File: src/rtl/hamming16_popcount.sv
`default_nettype none
// ============================================================================
// Module      : hamming16_popcount
// Description : Hamming weight of a 16-bit word. A balanced adder tree drives
//               the combinational count. A one-cycle registered copy has a
//               valid flag.
// Revision    : 1.0 - initial release
// ============================================================================
module hamming16_popcount (
    input  logic        clk,
    input  logic        rst_n,
    input  logic [15:0] x,
    input  logic        in_valid,
    output logic [4:0]  count,
    output logic [4:0]  count_q,
    output logic        out_valid
);

    // Each tree level widens by one bit, so no partial sum can truncate.
    logic [1:0] w_l1 [8];
    logic [2:0] w_l2 [4];
    logic [3:0] w_l3 [2];
    logic [4:0] w_l4;

    logic [4:0] r_count_q;
    logic       r_out_valid;

    // Level 1: adjacent bit pairs give sums in the range 0..2.
    generate
        for (genvar i = 0; i < 8; i++) begin : g_level1
            assign w_l1[i] = {1'b0, x[2*i]} + {1'b0, x[2*i+1]};
        end
    endgenerate

    // Level 2: pairs of 2-bit sums give sums in the range 0..4.
    generate
        for (genvar i = 0; i < 4; i++) begin : g_level2
            assign w_l2[i] = {1'b0, w_l1[2*i]} + {1'b0, w_l1[2*i+1]};
        end
    endgenerate

    // Level 3: pairs of 3-bit sums give sums in the range 0..8.
    generate
        for (genvar i = 0; i < 2; i++) begin : g_level3
            assign w_l3[i] = {1'b0, w_l2[2*i]} + {1'b0, w_l2[2*i+1]};
        end
    endgenerate

    // Level 4: the root sum is in the range 0..16. It is independent of
    // clk, rst_n and in_valid.
    assign w_l4  = {1'b0, w_l3[0]} + {1'b0, w_l3[1]};
    assign count = w_l4;

    // Registered copy. Reset clears any pending result at once. count_q holds
    // its value whenever in_valid is low.
    always_ff @(posedge clk or negedge rst_n) begin
        if (!rst_n) begin
            r_count_q   <= 5'd0;
            r_out_valid <= 1'b0;
        end else begin
            r_out_valid <= in_valid;
            if (in_valid) begin
                r_count_q <= w_l4;
            end
        end
    end

    assign count_q   = r_count_q;
    assign out_valid = r_out_valid;

endmodule
`default_nettype wire

File: config.mk
export PLATFORM = asap7
export DESIGN_NAME = hamming16_popcount
export DESIGN_NICKNAME = d
export VERILOG_FILES = /design/src/rtl/hamming16_popcount.sv
export SDC_FILE = /design/constraint.sdc
export NUM_CORES = 1
export LEC_CHECK = 0
export BUFFER_PORTS_ARGS = -buffer_cell BUFx2_ASAP7_75t_R
export CAP_MARGIN = 40
export CORE_UTILIZATION = 52
export CORNER = BC
export CTS_CLUSTER_DIAMETER = 5
export DETAILED_ROUTE_END_ITERATION = 12
export GPL_TIMING_DRIVEN = 1
export HOLD_SLACK_MARGIN = 3.0
export PLACE_DENSITY = 0.92
export SLEW_MARGIN = 10
export SYNTH_ARGS = -nofsm -noshare
export SYNTH_HDL_FRONTEND = slang
export SYNTH_SLANG_ARGS = --single-unit
File: constraint.sdc
# times in ps, capacitances in fF
create_clock -name clk -period 940 [get_ports clk]
set_clock_uncertainty 10 [all_clocks]
set_input_delay 47 -clock clk [delete_from_list [all_inputs] [get_ports clk]]
set_output_delay 47 -clock clk [all_outputs]
set_load 0.5 [all_outputs]
==> impl_metrics.ini, run 1 <==
[detailed_routing]
wl_m4_um = 26
wl_m3_um = 86
drt-m2-wl_um = 43
drc = 0
vias = 693
first_iter_violations = 13
drt_wl_total_um = 164
wl_per_cell_um = 1.13
ant_nets = 0
via_per_inst = 4.78
dr.pass1.iters = 3

[floorplan]
boundaryPins = 30
rows = 15
fp.dieH_um = 6.20
initial_utilization_pct = 54.5
die_x_um = 6.20
coreArea_um2 = 16.8
die-area_um2 = 38.4

[setup_path]
regToRegSetupSlack_ps = 841
crit_start = x[7]
r2r_end = count_q[3]
worstSetupPathType = in2out
crit_required_ps = 883
path_max_fanout = 7
slowest_stage = FAx1
critical_path_arrival_ps = 417
reg2reg_depth = 2
crit_path_cell_trace = BUFx2, INVx1, FAx1, INVx1, FAx1, INVx1, FAx1, INVx1, FAx1, OA211x2, AO21x1, OA211x2, AOI21x1, XNOR2x2, BUFx2
worstSetupEndpointType = primary output
crit_family = adder cells
cpPeakStageDelay_ps = 73
start_kind = input port
critPathBufInv = 6
r2r-start = count_q[3]

[clock_tree]
clock_latency_ps = 26
clk_pin_slew_worst_paths_ps = 8
cts_max_level = 1
cts.repair.resized = 0
postCtsSetupRepairBufs = 0
clock-sinks = 6
clockBufferDepth = 2
postCtsHoldBufs = 0
cts_buffers = 3
root_buffer = BUFx2
cts_tree = done

[synthesis]
synth_seq_area_share_pct = 24.8
async_flop_share_pct = 100
syn_area_um2 = 9.17
synth.most_common_cell = INVx1
synthDominantCellAreaShare_pct = 24.8
synthDistinctLibCells = 21
synth_seq_cells = 6
yosys-top-cells-area = DFFASRHQNx1, FAx1, INVx1, XNOR2x2, OA211x2
syn_avg_cell_area_um2 = 0.118
yosys.area.top_type = DFFASRHQNx1
synthCells = 78
synth_common_cells = INVx1, FAx1, DFFASRHQNx1
synth_ff_type = DFFASRHQNx1
ys_warn_count = 1

[timing]
slew_headroom_pct = 73.8
maxSlewViolCount = 0
max_clock_freq_ghz = 2.11
whs_ps = 6.99
setup_viol = 0
setup_slack_ps = 466
fin_setup_tns_ps = 0
period_share_pct = 50.4
fin_crit_ps = 474
worst_pin_slew_ps = 83.9
rsz0062_at_grt = false
finalHoldViolCount = 0

[place]
dp_hpwl_um = 159
dp_slack_ps = 463
placed_area_um2 = 12.4
routabilityCongestion = 0.496
dp.cells = 142
numPortBuffers = 29

[finish]
fin_cells = 145
fin_util_pct = 74.8
drive_gt1_share_pct = 40.9
antennaDiodeCount = 0
design_area_um2 = 12.6
area_growth_pct = 37.4
nNetsFinal = 146

[power]
leakagePower_nw = 6.90
p_total_mw = 0.0947
peakVddDrop_mv = 1.91
powerDensity_nw_per_um2 = 7520

[worst_hold_path]
hp-class = in2async

[global_routing]
track_usage_pct = 6.19
overflow = 0
grt_pass1_wl_um = 286
grt_pass1_vias = 775
grt_max_degree = 8

[run_status]
status = completed

[job]
max-cap-violations = 0
worst reg2reg max path, stage delays in order, from the launching register on:
cell         delay (ps)
DFFASRHQNx1          44
AOI21x1              11
AND3x2               20
state kept, by name, indices dropped and copies added (netlist names):
register / flops
out_valid: 1
count_q: 5
layout make-up:
class                   count  area, um2
fillers                   103       4.24
multi-input cells          41       5.54
well taps                  30      0.875
clock buffers               3      0.219
repair buffers             29       2.11
inverters                  30       1.31
flip-flops and latches      6       2.27
tie cells                   6      0.262
cell families after synthesis:
logic type	share of synthesized area, %
buffers and inverters	14.3
other	0.477
AND/OR/NAND/NOR	16.2
XOR/XNOR	10.5
adder cells (fa/ha/maj)	22.3
flip-flops	24.8
AO/OA/AOI/OAI	11.4
worst max-delay path by stage:
stage	end	slack [ps]	cells after the start
global route	count[3]	448	15
CTS	count[3]	463	15
detailed placement	count[3]	463	15
finish	count[3]	466	15
floorplan	count[3]	512	13
global placement	count[3]	471	15
where the power goes:
group          internal (mW)  switching, mW  total (mW)
clock network        0.00422        0.00307     0.00729
registers             0.0141        0.00220      0.0163
logic                 0.0406         0.0305      0.0710
total                 0.0589         0.0358      0.0947
layer usage:
| metal | vias up | part of all wire (%) | GRT usage [%] |
|---|---|---|---|
| M7 | - | 0 | 0 |
| M6 | 0 | 0 | 0 |
| M5 | 0 | 5.5 | 3.12 |
| M4 | 14 | 16 | 4.22 |
| M3 | 37 | 52 | 14.2 |
| M2 | 364 | 26 | 8.74 |
| M1 | 278 | - | - |
placed cells by master (no fill, tap or decap):
| cell | instances |
|---|---|
| TIEHIx1 | 6 |
| AOI21x1 | 2 |
| OA211x2 | 3 |
| DFFASRHQNx1 | 6 |
| OR4x1 | 1 |
| OA21x2 | 2 |
| NAND2x1 | 3 |
| AND3x2 | 1 |
| BUFx2 | 32 |
| AND4x1 | 1 |
| AND3x1 | 2 |
| OR2x2 | 1 |
| XOR2x2 | 2 |
| FAx1 | 10 |
| NAND3x1 | 1 |
| INVx1 | 30 |
| XNOR2x2 | 4 |
| NOR2x1 | 1 |
| OR5x1 | 1 |
| AND2x2 | 2 |
| AO21x1 | 3 |
| AND5x1 | 1 |
Note: power is estimated with default switching activity, not from simulation.
==> inputs of run 2 (changes only) <==
CORE_UTILIZATION = 43   (was 52)
PLACE_DENSITY = 0.83   (was 0.92)
clock period = 400 ps   (was 940 ps; I/O delays follow)
==> impl_metrics.ini, run 2 (synthesized netlist as in run 1, its figures left out) <==
[finish]
mostFrequentLayoutCell = BUFx2
fin_cells = 159
largest_reg_flops = 5
drive_gt1_share_pct = 49.6
area_growth_pct = 49.8
seq_area_um2 = 2.27
fillers = 127
final_cell_mix = BUFx2, INVx1, FAx1, BUFx3
antennaDiodeCount = 0
multi_input_area_um2 = 5.60
nNetsFinal = 158

[setup_path]
path_max_fanout = 4
crit_required_ps = 370
worstSetupPathType = in2out
critical_path_arrival_ps = 355
start_kind = input port
worstSetupEndpointType = primary output

[global_routing]
m2_usage_pct = 8.65
grt.busiest_layer = M3
grt_max_degree = 8
overflow = 0
grt_pass1_wl_um = 302
grt_util_m3_pct = 11.5
grt_pass1_vias = 803
gr-usage-m4_pct = 3.63
track_usage_pct = 5.60

[clock_tree]
cts_max_level = 1
clock-sinks = 6
cts_buffers = 3
clk_pin_slew_worst_paths_ps = 9
clock_latency_ps = 26
cts_tree = done
clockBufferDepth = 2
root_buffer = BUFx2

[timing]
max_clock_freq_ghz = 2.60
maxSlewViolCount = 0
finalHoldViolCount = 0
period_share_pct = 96.3
setup_viol = 0
whs_ps = 13.3
slew_headroom_pct = 82.9
fin_crit_ps = 385
worst_pin_slew_ps = 54.6

[worst_hold_path]
hp-class = in2async

[floorplan]
die-area_um2 = 43.8
coreArea_um2 = 19.8
boundaryPins = 30
fp.dieH_um = 6.62
rows = 16
initial_utilization_pct = 46.3
die_x_um = 6.62

[detailed_routing]
dr.pass1.iters = 3
first_iter_violations = 12
ant_nets = 0
vias = 747
drt_wl_total_um = 178
via_per_inst = 4.70
wl_per_cell_um = 1.12
drc = 0

[job]
max-cap-violations = 0

[place]
dp.cells = 147
routabilityCongestion = 0.487
dp_hpwl_um = 154
numPortBuffers = 29

[power]
peakVddDrop_mv = 4.69
powerDensity_nw_per_um2 = 18400
p_total_mw = 0.252
leakagePower_nw = 7.69

[run_status]
status = completed
[run 2: worst paths after layout]
path / from / endpoint / slack (ps) / cells past startpoint
max reg2reg: count_q[3] / count_q[3] / 302 / 2
min reg2reg: count_q[1] / count_q[1] / 38 / 2
min: rst_n / count_q[0] / 13 / 4
max in group asynchronous: rst_n / out_valid / 355 / 4
max: x[5] / count[3] / 15 / 15
min in group clk: in_valid / out_valid / 16 / 3
[run 2: worst max-delay path, stage by stage]
cell and delay, ps:
BUFx2 12, INVx2 7, FAx1 41, INVx1 12, FAx1 39, INVx1 15
FAx1 31, INVx1 14, FAx1 39, OA211x2 33, AO21x1 15, OA211x2 28
AOI21x1 11, XNOR2x2 25, BUFx2 13
[run 2: per-stage QoR]
stage	TNS [ps]	setup slack, ps	util, %	instance area [um2]
CTS	0	1.13	67.0	13.3
finish	0	15.0	69.3	13.7
global placement	0	6.42	64.0	12.7
floorplan	0	25.8	-	9.39
global route	-5.44	-5.44	69.3	13.7
detailed placement	0	1.28	64.0	12.7
[run 2: final cells by class]
| cell class | instances | share of cell area, % |
|---|---|---|
| multi-input combinational | 41 | 40.8 |
| sequential | 6 | 16.6 |
| clock buffer | 3 | 1.59 |
| tie | 6 | 1.91 |
| tap | 32 | 6.79 |
| timing repair buffer | 41 | 22.5 |
| inverter | 30 | 9.87 |
[run 2: power breakdown]
group	total [mW]	internal (mW)	switching [mW]
Clock	0.0177	0.00993	0.00778
Combinational	0.196	0.115	0.0810
Sequential	0.0381	0.0332	0.00493
Total	0.252	0.158	0.0937
[run 2: layer usage]
layer / wire length, um / share of wire [%]
M4: 24 / 13
M6: 0 / 0
M7: 0 / 0
M3: 89 / 50
M2: 54 / 30
M5: 9 / 5.1
[run 2: what timing repair did]
action | CTS | global route
hold buffers | 5 | 0
hold endpoints to repair | 7 | 0
endpoints found under the setup margin | 0 | 2
setup buffers | 0 | 5
gates resized for setup | 0 | 4
